## src/rtl/prio_readout_sched_pkg.sv

```systemverilog
// Shared types and helpers for the priority-readout scheduler and its slices.
package prio_readout_sched_pkg;

  typedef enum logic [2:0] {
    ST_IDLE  = 3'd0,
    ST_INIT  = 3'd1,
    ST_SETUP = 3'd2,
    ST_RUN   = 3'd3,
    ST_FIN   = 3'd4
  } state_e;

  localparam int BW_DEF    = 2;
  localparam int AW_DEF    = 6;
  localparam int MAX_NBANK = 8;
  localparam int MAX_AW    = 16;
  localparam int MAX_VEC_W = MAX_NBANK * MAX_AW;

  // Extract the aw-bit field of slice idx from a packed per-slice vector.
  function automatic logic [MAX_AW-1:0] slice_field(
    input logic [MAX_VEC_W-1:0] vec,
    input int unsigned          idx,
    input int unsigned          aw
  );
    logic [MAX_VEC_W-1:0] sh;
    logic [MAX_AW-1:0]    mask;
    sh   = vec >> (idx * aw);
    mask = MAX_AW'((33'd1 << aw) - 33'd1);
    return sh[MAX_AW-1:0] & mask;
  endfunction

endpackage

```

## src/rtl/prio_readout_sched_pick.sv

```systemverilog
// Combinational lowest-set-bit encoder, shared with other arbiters.
module prio_pick_lowest #(
  parameter int N  = 4,
  parameter int IW = (N > 1) ? $clog2(N) : 1
) (
  input  logic [N-1:0]  req,
  output logic [IW-1:0] idx,
  output logic          any_valid
);

  // Scan from the top so the lowest set bit is the last one written.
  always_comb begin
    idx       = '0;
    any_valid = 1'b0;
    for (int i = N - 1; i >= 0; i--) begin
      if (req[i]) begin
        idx       = IW'(i);
        any_valid = 1'b1;
      end
    end
  end

endmodule

```

## src/rtl/prio_readout_sched.sv

```systemverilog
// Per-crossing scheduler: broadcasts init/setup, grants the shared read port
// lowest-index first, tags returning data and enforces the cycle budget.
module prio_readout_sched
  import prio_readout_sched_pkg::*;
#(
  parameter int NBANK     = 4,
  parameter int BW        = BW_DEF,
  parameter int AW        = AW_DEF,
  parameter int SETUP_CYC = 2,
  parameter int BX_CYCLES = 64
) (
  input  logic                clk,
  input  logic                rst,
  input  logic                start,
  input  logic [NBANK-1:0]    has_dat,
  input  logic [NBANK*AW-1:0] slice_addr,
  input  logic [NBANK-1:0]    slice_valid,
  output logic                init,
  output logic                setup,
  output logic [NBANK-1:0]    sel,
  output logic [BW+AW-1:0]    rd_addr,
  output logic                dat_valid,
  output logic [BW-1:0]       dat_bank,
  output logic                busy,
  output logic                done,
  output logic                truncated,
  output state_e              dbg_state
);

  localparam int CW = $clog2(BX_CYCLES);
  localparam logic [CW-1:0] SETUP_LAST = CW'(SETUP_CYC - 1);
  // Expiry is decided one cycle early so the FIN cycle is the last of the
  // BX_CYCLES cycles counted from INIT.
  localparam logic [CW-1:0] EXPIRE_AT  = CW'(BX_CYCLES - 2);
  localparam logic [CW-1:0] CNT_MAX    = CW'(BX_CYCLES - 1);

  state_e            state_q, state_d;
  logic [CW-1:0]     cnt_q;
  logic [BW-1:0]     grant_q, grant_d;
  logic              grant_vld_q, grant_vld_d;
  logic              trunc_q, trunc_set;
  logic [BW-1:0]     dat_bank_q;
  logic [BW+AW-1:0]  rd_hold_q;
  logic [BW-1:0]     pick_idx;
  logic              pick_any;
  logic              budget_hit;

  prio_pick_lowest #(.N(NBANK), .IW(BW)) u_pick (
    .req       (has_dat),
    .idx       (pick_idx),
    .any_valid (pick_any)
  );

  assign budget_hit = (cnt_q == EXPIRE_AT);

  always_comb begin
    state_d     = state_q;
    grant_d     = grant_q;
    grant_vld_d = grant_vld_q;
    trunc_set   = 1'b0;
    unique case (state_q)
      ST_IDLE:  if (start) state_d = ST_INIT;
      ST_INIT:  state_d = ST_SETUP;
      ST_SETUP: begin
        if (budget_hit) begin
          state_d   = ST_FIN;
          trunc_set = |has_dat;
        end else if (cnt_q >= SETUP_LAST) begin
          if (pick_any) grant_d = pick_idx;
          grant_vld_d = pick_any;
          state_d     = pick_any ? ST_RUN : ST_FIN;
        end
      end
      ST_RUN: begin
        if (budget_hit) begin
          state_d     = ST_FIN;
          grant_vld_d = 1'b0;
          trunc_set   = |has_dat;
        end else if (!(grant_vld_q && has_dat[grant_q])) begin
          if (pick_any) grant_d = pick_idx;
          grant_vld_d = pick_any;
          if (!pick_any) state_d = ST_FIN;
        end
      end
      ST_FIN: begin
        state_d     = ST_IDLE;
        grant_vld_d = 1'b0;
      end
      default: state_d = ST_IDLE;
    endcase
  end

  always_ff @(posedge clk) begin
    if (rst) begin
      state_q     <= ST_IDLE;
      cnt_q       <= '0;
      grant_q     <= '0;
      grant_vld_q <= 1'b0;
      trunc_q     <= 1'b0;
      dat_bank_q  <= '0;
      rd_hold_q   <= '0;
    end else begin
      state_q     <= state_d;
      grant_q     <= grant_d;
      grant_vld_q <= grant_vld_d;
      dat_bank_q  <= grant_q;
      rd_hold_q   <= rd_addr;
      if (state_q == ST_IDLE && start) begin
        cnt_q   <= '0;
        trunc_q <= 1'b0;
      end else if (state_q != ST_IDLE && cnt_q != CNT_MAX) begin
        cnt_q <= cnt_q + 1'b1;
      end
      if (trunc_set) trunc_q <= 1'b1;
    end
  end

  // sel is a pure grant with no back-pressure: a slice reads (and raises
  // slice_valid one cycle later) whenever it is selected and its count is
  // nonzero; a selected slice with nothing left simply idles.
  always_comb begin
    sel = '0;
    if (state_q == ST_RUN && grant_vld_q) sel = NBANK'(1) << grant_q;
  end

  always_comb begin
    rd_addr = rd_hold_q;
    if (|sel)
      rd_addr = {grant_q,
                 AW'(slice_field(MAX_VEC_W'(slice_addr), 32'(grant_q), AW))};
  end

  assign init      = (state_q == ST_INIT);
  assign setup     = (state_q == ST_INIT) || (state_q == ST_SETUP);
  assign busy      = (state_q != ST_IDLE);
  assign done      = (state_q == ST_FIN);
  assign truncated = trunc_q;
  assign dat_valid = |slice_valid;
  assign dat_bank  = dat_bank_q;
  assign dbg_state = state_q;

endmodule

```

## config.mk

```make
export PLATFORM = ihp-sg13g2
export DESIGN_NAME = prio_readout_sched
export DESIGN_NICKNAME = d
export VERILOG_FILES = /design/src/rtl/prio_readout_sched_pkg.sv /design/src/rtl/prio_readout_sched_pick.sv /design/src/rtl/prio_readout_sched.sv
export SDC_FILE = /design/constraint.sdc
export NUM_CORES = 1
export LEC_CHECK = 0
export BUFFER_PORTS_ARGS = -buffer_cell sg13g2_buf_2
export CAP_MARGIN = 20
export CORE_UTILIZATION = 45
export CTS_CLUSTER_DIAMETER = 200
export DETAILED_ROUTE_END_ITERATION = 7
export PLACE_DENSITY = 0.7
export SLEW_MARGIN = 20
export SYNTH_ARGS = -nofsm -noshare
export SYNTH_HDL_FRONTEND = slang
export SYNTH_HIERARCHICAL = 1
export SYNTH_SLANG_ARGS = --single-unit
```

## constraint.sdc

```tcl
create_clock -name clk -period 1.1 [get_ports clk]
set_input_delay 0.055 -clock clk [delete_from_list [all_inputs] [get_ports clk]]
set_output_delay 0.055 -clock clk [all_outputs]
set_load 0.005 [all_outputs]
```

## ihp-sg13g2_excerpts/config.mk

```make
# From ihp-sg13g2/config.mk (excerpt)
# The design's config.mk overrides what is set with ?=.
export DONT_USE_CELLS += \
sg13g2_lgcp_1 \
sg13g2_sighold \
sg13g2_slgcp_1 \
sg13g2_dfrbp_2
export IO_PLACER_V ?= Metal2
export IO_PLACER_H ?= Metal3
export MIN_ROUTING_LAYER    ?= Metal2
export MAX_ROUTING_LAYER    ?= Metal5
```

## ihp-sg13g2_excerpts/tech.lef

```lef
# From ihp-sg13g2/lef/sg13g2_tech.lef (excerpt)
LAYER Metal1
  TYPE ROUTING ;
  DIRECTION HORIZONTAL ;
  PITCH 0.42 ;
  WIDTH 0.16 ;
END Metal1
LAYER Metal2
  TYPE ROUTING ;
  DIRECTION VERTICAL ;
  PITCH 0.48 ;
  WIDTH 0.20 ;
END Metal2
LAYER Metal3
  TYPE ROUTING ;
  DIRECTION HORIZONTAL ;
  PITCH 0.42 ;
  WIDTH 0.20 ;
END Metal3
LAYER Metal4
  TYPE ROUTING ;
  DIRECTION VERTICAL ;
  PITCH 0.48 ;
  WIDTH 0.20 ;
END Metal4
LAYER Metal5
  TYPE ROUTING ;
  DIRECTION HORIZONTAL ;
  PITCH 0.42 ;
  WIDTH 0.20 ;
END Metal5
# From ihp-sg13g2/lef/sg13g2_stdcell.lef (excerpt)
SITE CoreSite
  CLASS CORE ;
  SIZE 0.48 BY 3.78 ;
END CoreSite
```

## ihp-sg13g2_excerpts/setRC.tcl

```tcl
# From ihp-sg13g2/setRC.tcl (excerpt)
# kohm/um and pF/um, for estimates until the routed wires are extracted.
set_layer_rc -layer Metal2 -resistance 2.53519E-03 -capacitance 1.69121E-04
set_layer_rc -layer Metal3 -resistance 1.54329E-03 -capacitance 1.82832E-04
set_layer_rc -layer Metal4 -resistance 6.31424E-04 -capacitance 1.66454E-04
set_layer_rc -layer Metal5 -resistance 6.84051E-04 -capacitance 8.57431E-05
set_wire_rc -signal -resistance 2.07259E-03 -capacitance 1.73072E-04
set_wire_rc -clock -resistance 2.48603E-03 -capacitance 1.44812E-04
```

## ihp-sg13g2_excerpts/cells.lib

```liberty
/* Parts of the Liberty data used for synthesis and timing (excerpt, values as in the source).
   Cells: for some kinds of gate, the type with the most total area after synthesis. Some cells of
   the worst setup path after layout are included. Some of that path's arcs have their delay table,
   with only the index points near the path's slews and loads. Where several tables fit an arc's
   edges, the slowest sets its delay; tables that set no delay on this path are left out. Everything
   else is left out. */
/* ihp-sg13g2/lib/sg13g2_stdcell_typ_1p20V_25C.lib */
library (sg13g2_stdcell_typ_1p20V_25C) {
  delay_model : table_lookup;
  capacitive_load_unit (1,pf);
  leakage_power_unit : "1pW";
  time_unit : "1ns";
  voltage_unit : "1V";
  nom_temperature : 25;
  nom_voltage : 1.2;
  operating_conditions (sg13g2_stdcell_typ_1p20V_25C) {
    process : 1;
    temperature : 25;
    voltage : 1.2;
  }
  lu_table_template (TIMING_DELAY_7x7ds1) {
    variable_1 : input_net_transition;
    variable_2 : total_output_net_capacitance;
  }
  cell (sg13g2_buf_1) {
    area : 7.2576;
    pin (X) {
      direction : "output";
      function : "A";
      timing () {
        related_pin : "A";
        timing_sense : positive_unate;
        timing_type : combinational;
        cell_rise (TIMING_DELAY_7x7ds1) {
          index_1 ("0.0186, 0.0966");
          index_2 ("0.001, 0.0234, 0.039");
          values ( \
            "0.0497009, 0.115315, 0.158891", \
            "0.0829743, 0.149228, 0.192875" \
          );
        }
      }
    }
    pin (A) {
      direction : "input";
      capacitance : 0.00226339;
    }
  }
  cell (sg13g2_buf_4) {
    area : 14.5152;
    pin (X) {
      direction : "output";
      function : "A";
      timing () {
        related_pin : "A";
        timing_sense : positive_unate;
        timing_type : combinational;
        cell_fall (TIMING_DELAY_7x7ds1) {
          index_1 ("0.0966, 0.174");
          index_2 ("0.001, 0.0936");
          values ( \
            "0.0998451, 0.165055", \
            "0.124525, 0.191821" \
          );
        }
      }
    }
    pin (A) {
      direction : "input";
      capacitance : 0.00370215;
    }
  }
  cell (sg13g2_dfrbpq_1) {
    area : 48.9888;
    cell_leakage_power : 510.516;
    pin (Q) {
      direction : "output";
      function : "IQ";
    }
    pin (CLK) {
      direction : "input";
      capacitance : 0.00276968;
    }
    pin (D) {
      direction : "input";
      capacitance : 0.00141962;
    }
    pin (RESET_B) {
      direction : "input";
      capacitance : 0.00508666;
    }
    ff (IQ,IQN) {
      clear : "RESET_B'";
      clocked_on : "CLK";
      next_state : "D";
    }
  }
  cell (sg13g2_dfrbpq_2) {
    area : 50.8032;
    pin (Q) {
      direction : "output";
      function : "IQ";
      timing () {
        related_pin : "CLK";
        timing_sense : non_unate;
        timing_type : rising_edge;
        cell_rise (TIMING_DELAY_7x7ds1) {
          index_1 ("0.0186, 0.0966");
          index_2 ("0.001, 0.0468");
          values ( \
            "0.167479, 0.239245", \
            "0.205028, 0.276785" \
          );
        }
      }
    }
    pin (CLK) {
      direction : "input";
      capacitance : 0.00277906;
    }
    pin (D) {
      direction : "input";
      capacitance : 0.00142328;
    }
    pin (RESET_B) {
      direction : "input";
      capacitance : 0.00513072;
    }
    ff (IQ,IQN) {
      clear : "RESET_B'";
      clocked_on : "CLK";
      next_state : "D";
    }
  }
  cell (sg13g2_mux2_1) {
    area : 18.144;
    pin (X) {
      direction : "output";
      function : "(!S*A0)+(S*A1)";
      timing () {
        related_pin : "S";
        timing_sense : negative_unate;
        timing_type : combinational;
        when : "(A0 * !A1)";
        cell_rise (TIMING_DELAY_7x7ds1) {
          index_1 ("0.0186, 0.0966");
          index_2 ("0.001, 0.0234, 0.039");
          values ( \
            "0.115562, 0.184804, 0.228487", \
            "0.148863, 0.218209, 0.261906" \
          );
        }
      }
    }
    pin (A0) {
      direction : "input";
      capacitance : 0.00278055;
    }
    pin (A1) {
      direction : "input";
      capacitance : 0.00288461;
    }
    pin (S) {
      direction : "input";
      capacitance : 0.00505031;
    }
  }
  cell (sg13g2_mux4_1) {
    area : 38.1024;
    cell_leakage_power : 464.975;
    pin (X) {
      direction : "output";
      function : "(A0*(!S0*!S1))+(A1*(S0*!S1))+(A2*(!S0*S1))+(A3*(S0*S1))";
    }
    pin (A0) {
      direction : "input";
      capacitance : 0.0027824;
    }
    pin (A1) {
      direction : "input";
      capacitance : 0.00275974;
    }
    pin (A2) {
      direction : "input";
      capacitance : 0.00278105;
    }
    pin (A3) {
      direction : "input";
      capacitance : 0.00284281;
    }
    pin (S0) {
      direction : "input";
      capacitance : 0.00824878;
    }
    pin (S1) {
      direction : "input";
      capacitance : 0.00501805;
    }
  }
  cell (sg13g2_nand3_1) {
    area : 9.072;
    cell_leakage_power : 87.1848;
    pin (Y) {
      direction : "output";
      function : "!(A*B*C)";
      timing () {
        related_pin : "C";
        timing_sense : negative_unate;
        timing_type : combinational;
        cell_fall (TIMING_DELAY_7x7ds1) {
          index_1 ("0.0186, 0.0966, 0.174");
          index_2 ("0.001, 0.0234");
          values ( \
            "0.0571511, 0.192513", \
            "0.0828929, 0.223763", \
            "0.099889, 0.250183" \
          );
        }
      }
    }
    pin (A) {
      direction : "input";
      capacitance : 0.00287977;
    }
    pin (B) {
      direction : "input";
      capacitance : 0.00300949;
    }
    pin (C) {
      direction : "input";
      capacitance : 0.00297917;
    }
  }
  cell (sg13g2_nor2_1) {
    area : 7.2576;
    cell_leakage_power : 82.9235;
    pin (Y) {
      direction : "output";
      function : "!(A+B)";
    }
    pin (A) {
      direction : "input";
      capacitance : 0.00304068;
    }
    pin (B) {
      direction : "input";
      capacitance : 0.00291906;
    }
  }
  cell (sg13g2_nor2b_2) {
    area : 12.7008;
    pin (Y) {
      direction : "output";
      function : "!(A+!B_N)";
      timing () {
        related_pin : "B_N";
        timing_sense : positive_unate;
        timing_type : combinational;
        cell_rise (TIMING_DELAY_7x7ds1) {
          index_1 ("0.0186, 0.0966");
          index_2 ("0.001, 0.0468");
          values ( \
            "0.0785573, 0.213982", \
            "0.116584, 0.252127" \
          );
        }
      }
    }
    pin (A) {
      direction : "input";
      capacitance : 0.00567165;
    }
    pin (B_N) {
      direction : "input";
      capacitance : 0.00268047;
    }
  }
}
```

======== Word level (Yosys, flattened, before mapping) ========
Index checks and enable logic that the tools add are counted.
storage, ports and cells
  flip-flop bits (word level) ............. 23
  bits in latches ......................... 0
  memory bits (writable) .................. 0
  ROM bits ................................ 0
  input bits .............................. 35
  output and inout bits ................... 23
  logic and storage cells ................. 80
  memories kept ........................... 0
cells by class
  $add $sub $neg .......................... 1
  $mul .................................... 1
  divide/modulo/power cells ............... 0
  order comparisons ....................... 2
  equality and inequality tests ........... 14
  shifts and indexed selects .............. 2
  mux-type cells .......................... 35
  bitwise logic cells ..................... 0
  reduce and logical (&&, ||, !) cells .... 18
operator list
  kind                 number
  $shr 24x5->6         1
  $mux 3               7
  $mux 2               9
  $mux 1               13
  $pmux 3 s4           1
  $reduce_or 4->1      3
  $ne 2x2->1 const B   5
  $ne 3x3->1 const B   3
  $mux 8               1
  $reduce_and 4->1     2
  $add 6x1->6 const B  1
  $eq 3x2->1 const B   2
  $eq 6x6->1 const B   1
  $ge 6x1->1 const B   1
  $ne 6x6->1 const B   1
  $reduce_bool 3->1    2
  $reduce_and 5->1     1
  $logic_and 1x1->1    4
  $mul 2x2->4 const B  1
  $mux 4               1
  $pmux 2 s2           1
  $reduce_bool 2->1    2
  $reduce_or 2->1      2
  $shl 1x2->4 const A  1
  other kinds (7)      7

======== Depth between registers and ports, before layout ========
  word-level depth ........................ 8
  gate-level depth with buffers ........... 7
  gate-level depth less buffers ........... 6

======== Modules after synthesis ========
The synthesis kept the hierarchy.
by module, submodules not included
  module              times used  cells each  area an instance (µm²)  seq. area each (µm²)
  prio_readout_sched  1           149         2640.0                  1126.7
  prio_pick_lowest    1           6           61.7                    0.0

======== Least setup slack after synthesis ========
No wires, ideal clock.
  path type ............................... flip-flop to flip-flop
  start point ............................. register state_q[0] (netlist: dbg_state[0])
  end point ............................... register rd_hold_q[7]
  setup time .............................. 124 ps
  data arrival time ....................... 880 ps
  data required time ...................... 976 ps
  slack ................................... 96 ps
  stages on the path, launching flop included .. 7
  buffers on the path ..................... 1
  period minus slack after synthesis ...... 1004 ps
  cells stage by stage .................... dfrbpq_1 nor2b_2 and3_1 buf_8 nand2_1 o21ai_1 nor2b_1
between the ends
  cells in the longest elaborated chain, start to end .. 5
ends and longest elaborated chain
  what                      line                       text
  start: declaration        prio_readout_sched.sv:37   state_e state_q, state_d;
  start signal: assignment  prio_readout_sched.sv:103  state_q <= state_d;
  $eq 3x2->1                prio_readout_sched.sv:123  if (state_q == ST_RUN && grant_vld_q) sel = NBANK'(1) << grant_q;
  $logic_and 1x1->1         prio_readout_sched.sv:123
  $mux 4                    prio_readout_sched.sv:123
  $reduce_or 4->1           prio_readout_sched.sv:128  if (|sel)
  $mux 8                    prio_readout_sched.sv:128
  via rd_addr[7]            prio_readout_sched.sv:21   output logic [BW+AW-1:0] rd_addr,
  end signal: assignment    prio_readout_sched.sv:107  rd_hold_q <= rd_addr;
  end: declaration          prio_readout_sched.sv:43   logic [BW+AW-1:0] rd_hold_q;
The timed path passes the listed nets, and every way through them passes these cells.
A chain may end at the register's enable or synchronous reset.

======== Worst setup path after layout ========
  start point ............................. register state_q[0] (netlist: dbg_state[0])
  end point ............................... output rd_addr[6]
between the ends
  cells in the longest elaborated chain, start to end .. 5
ends and longest elaborated chain
  what               line
  $eq 3x2->1         prio_readout_sched.sv:123
  $logic_and 1x1->1  prio_readout_sched.sv:123
  $mux 4             prio_readout_sched.sv:123
  $reduce_or 4->1    prio_readout_sched.sv:128
  $mux 8             prio_readout_sched.sv:128
  end: declaration   prio_readout_sched.sv:21
No other way between the ends.

======== Use of the excerpt's cells after synthesis ========
cells by type
  cell type         number  area (µm²)
  dfrbpq_1          23      1126.7
  mux4_1            7       266.7
  mux2_1            9       163.3
  nor2_1            15      108.9
  nand3_1           9       81.6
  buf_1             4       29.0
  buf_4             2       29.0
  nor2b_2           1       12.7
  other types (26)  85      883.6
  all cells         155     2701.6

======== Slew, load and delay along the final worst setup path ========
With extracted wires. A load is pins plus wire; the timer also models wire resistance, so a delay can differ from the table's value at that load.
start of the path
  path type ............................... flip-flop to output port
  clock arrival at the launching flip-flop .. 0.1915 ns
arc by arc
  cell type  arc       edges         input wire delay (ns)  input transition (ns)  fanout  output load (pF)  arc delay (ns)
  dfrbpq_2   CLK -> Q  rise -> rise  0.0000                 0.0452                 4       0.0151            0.2022
  nor2b_2    B_N -> Y  rise -> rise  0.0002                 0.0437                 3       0.0090            0.1144
  buf_1      A -> X    rise -> rise  0.0000                 0.0584                 1       0.0055            0.0799
  nand3_1    C -> Y    rise -> fall  0.0001                 0.0329                 2       0.0068            0.0970
  buf_4      A -> X    fall -> fall  0.0000                 0.0966                 3       0.0216            0.1142
  mux2_1     S -> X    fall -> rise  0.0002                 0.0326                 2       0.0067            0.1392
  buf_2      A -> X    rise -> rise  0.0000                 0.0442                 1       0.0132            0.0870
at the end point
  data arrival time ....................... 1.0262 ns
  data required time ...................... 1.0450 ns
  slack ................................... 0.0188 ns

==> key figures <==
Run status
  • Status: finished, final reports clean

Finish
  • Design area: between 3000 and 4000 um2
  • Reg area: 1140 um2
  • ANT cells: 0
  • Area of the multi-input gates: 1420 um2
  • Fraction of layout cells with a size suffix above 1: 0.340
  • # nets final: between 300 and 400
  • Fill cells: between 300 and 400
  • Area Growth Syn to Fin: 36.8%

Timing
  • RSZ-0062 raised after global routing: yes
  • Slew at the pin closest to its max-slew limit: 0.218 ns
  • Final min period: approximately 1.1 ns
  • Hold_ws: around 0.072 ns
  • Final Setup Violations: 0
  • Final max-slew violation count: 0
  • Top achievable clock speed: slightly above 0.9 GHz
  • Clk_skew: roughly 0.0072 ns
  • Max-fanout violation count: 0
  • Period utilization: 0.983
  • Slew HR: 0.913
  • Final hold vios: 0

Global routing
  • Metal2 Use GR: 0.164
  • First-pass GRT wire length: about 9000 um
  • Global route hottest layer: Metal2
  • Global route total overflow: 0
  • Largest net degree at the start of global routing: 9
  • Vias in the first global route: around 1.4k
  • Metal3 global-route usage: 0.103
  • Aggregate global-route resource usage: 0.0649
  • Initial antenna violation count: 0
  • Metal4 Track Usage GR: 0

Route
  • Total number of vias: ~1.4k
  • DRT iter0 DRCs: 70
  • Wirelength per Cell: between 20 and 25 um
  • Vias per Instance: between 5 and 6
  • Pre-antenna DRT Iters: 4
  • Detailed Route WL: slightly below 6000 um
  • Post-DRT Antenna Nets: 0
  • # DRC: 0

Setup path
  • Crit Path Class: flip-flop to primary output
  • Arrival time worst endpoint: 1.03 ns
  • Crit path max fanout: 4
  • R2R cell count: 7
  • Reg2reg end: rd_hold_q[2]$_SDFF_PP0_
  • WP data required: approximately 1.0 ns
  • CP Launch Point: dbg_state[0]$_SDFFE_PP0P_
  • Capture point of the worst path: rd_addr[6]
  • Reg2Reg Setup Slack: about 0.030 ns
  • CP endpoint kind: primary output
  • Reg2reg start: dbg_state[0]$_SDFFE_PP0P_
  • Worst Setup Start Kind: flip-flop

Place
  • Dpl cell area: 3380 um2
  • Gpl congestion: 0.527
  • IO buf count: between 50 and 60
  • Post-DP HPWL: ~4800 um

Logic synthesis
  • Synth Flop Type: dfrbpq_1
  • Post-synth top area share: 0.417
  • Ys Warns: 4
  • Cells after Synth: 155
  • Synth area leader: dfrbpq_1
  • Post-synthesis cell type count: 34
  • Synthesized area per cell: around 17 um2
  • Netlist Area Pre-Place: ~2700 um2
  • Flops & latches, synth: 23
  • Main area contributors after synthesis: dfrbpq_1 (42%), mux4_1 (9.9%), mux2_1 (6.0%)
  • Register area share after synthesis: 0.417

Min path
  • Hold_sp: rst
  • Worst min-delay path class: primary input to flip-flop

Power
  • Sequential fraction of design power: 0.537
  • Comb power frac: 0.319
  • Switch share: 0.258
  • Pwr dens: about 660 nW/um2
  • Power share of the clock group: 0.144
  • Leakage: between 150 and 200 nW
  • Max IR drop VDD: 11.1 mV
  • Switching pwr: about 0.63 mW
  • Pint: approximately 1.8 mW

Clock tree
  • Num CTS Buffers: 5
  • Clock Sinks: 23
  • Clock H-tree levels: 2
  • Clk slew on worst S/H paths: approximately 0.05 ns
  • CTS tree: built
  • Worst skew pair latency: 0.19 ns
  • CTS root buf: buf_4
  • Maximum clock path buffer count: 2

Die
  • Core area: around 5800 um2
  • Die X: roughly 110 um
  • Starting density of the core: 0.465
  • Die height: 112 um
  • Row count: 20
  • Die Area: ~13000 um2
  • Top-level I/O count: 58
  • Tap cells: 0

Flow run
  • Max-cap viol count: 0
-- how the worst min path moves through the flow --
stage / endpoint / slack, ns / cells after the start
after floorplan: dat_valid / 0.17 / 1
after global placement: dat_bank[1] / 0.28 / 1
after detailed placement: dbg_state[1]$_SDFFE_PP0P_ / 0.28 / 3
after CTS: dbg_state[1]$_SDFFE_PP0P_ / 0.06 / 3
after global routing: dbg_state[0]$_SDFFE_PP0P_ / 0.08 / 3
final: dbg_state[1]$_SDFFE_PP0P_ / 0.07 / 3
-- through the flow --
step	power (mW)	setup TNS (ns)	util	std cells	setup WS (ns)
after floorplan	1.77	0	-	177	0.0958
after global placement	1.99	-0.00841	0.582	240	-0.00841
after detailed placement	2.00	-0.0625	0.582	240	-0.0484
after CTS	2.42	-0.00252	0.616	258	-0.00252
after global routing	2.59	-0.466	0.637	265	-0.0531
final	2.45	0	0.637	265	0.0188
-- power groups by stage --
stage	clock (mW)	sequential, mW	combinational (mW)
2_1_floorplan	0	1.31	0.460
3_3_place_gp	0	1.32	0.672
3_5_place_dp	0	1.32	0.680
4_1_cts	0.372	1.30	0.742
5_1_grt	0.406	1.32	0.864
6_report	0.354	1.32	0.782
-- kinds of logic after synthesis --
family | Yosys count | synth area share
other | 1 | 0.00269
DFF | 23 | 0.417
muxes | 16 | 0.159
xor gates and xnor gates | 4 | 0.0215
AOI/OAI and AO/OA | 17 | 0.0625
buffers and inverters | 20 | 0.0705
and+or+nand+nor | 74 | 0.267
-- cells in the mapped netlist (all sizes together), types with 2 or more instances --
| cell | number |
|---|---|
| nand3b | 3 |
| nor2 | 16 |
| and3 | 3 |
| and2 | 2 |
| o21ai | 8 |
| and4 | 3 |
| or4 | 2 |
| dfrbpq | 23 |
| nand4 | 3 |
| nand3 | 9 |
| mux4 | 7 |
| mux2 | 9 |
| inv | 11 |
| nand2b | 4 |
| nor4 | 4 |
| nand2 | 3 |
| nor3 | 10 |
| buf | 9 |
| a21oi | 7 |
| xnor2 | 3 |
| nor2b | 11 |
-- layout make-up --
class                      count  area share
multi-input combinational    111       0.383
sequential                    23       0.308
timing repair buffer          91       0.225
tie                           23      0.0452
clock buffer                   5      0.0196
inverter                      11      0.0167
clock inverter                 1     0.00147
-- per-layer routing --
metal | wire (um) | vias to the layer above
Metal1 | - | 775
Metal2 | 3090 | 628
Metal3 | 2740 | 17
Metal4 | 67 | 0
Metal5 | 0 | -
-- placed cells by master, fill, tap and decap left out, drive strengths merged --
cell / instances
inv: 12
tiehi: 23
nand3: 9
xor2: 1
mux4: 7
nor3: 10
or2: 1
o21ai: 8
nand4: 3
a221oi: 1
and3: 3
xnor2: 3
a21o: 1
or4: 2
nor2b: 11
nand2b: 4
nand3b: 3
a21oi: 7
dfrbpq: 23
nor2: 16
mux2: 9
nand2: 3
buf: 96
and4: 3
and2: 2
nor4: 4
-- worst max-delay path, stage by stage, from the launching register on --
cell	delay [ns]
dfrbpq_2	0.20
nor2b_2	0.11
buf_1	0.08
nand3_1	0.10
buf_4	0.11
mux2_1	0.14
buf_2	0.09
-- timing repair --
item                                    4_1_cts  5_1_grt
pin swaps                                     1        3
setup buffers                                12        7
hold endpoints to repair                      0        0
endpoints found under the setup margin       19       22
hold buffers                                  0        0
resized for setup                             8       12
-- registers in the layout, summed over array words and instances, names as in the netlist --
name	count
rd_hold_q	8
truncated	1
grant_vld_q	1
dbg_state	3
dat_bank	2
grant_q	2
cnt_q	6
No activity file was read; power rests on OpenSTA's default activity.
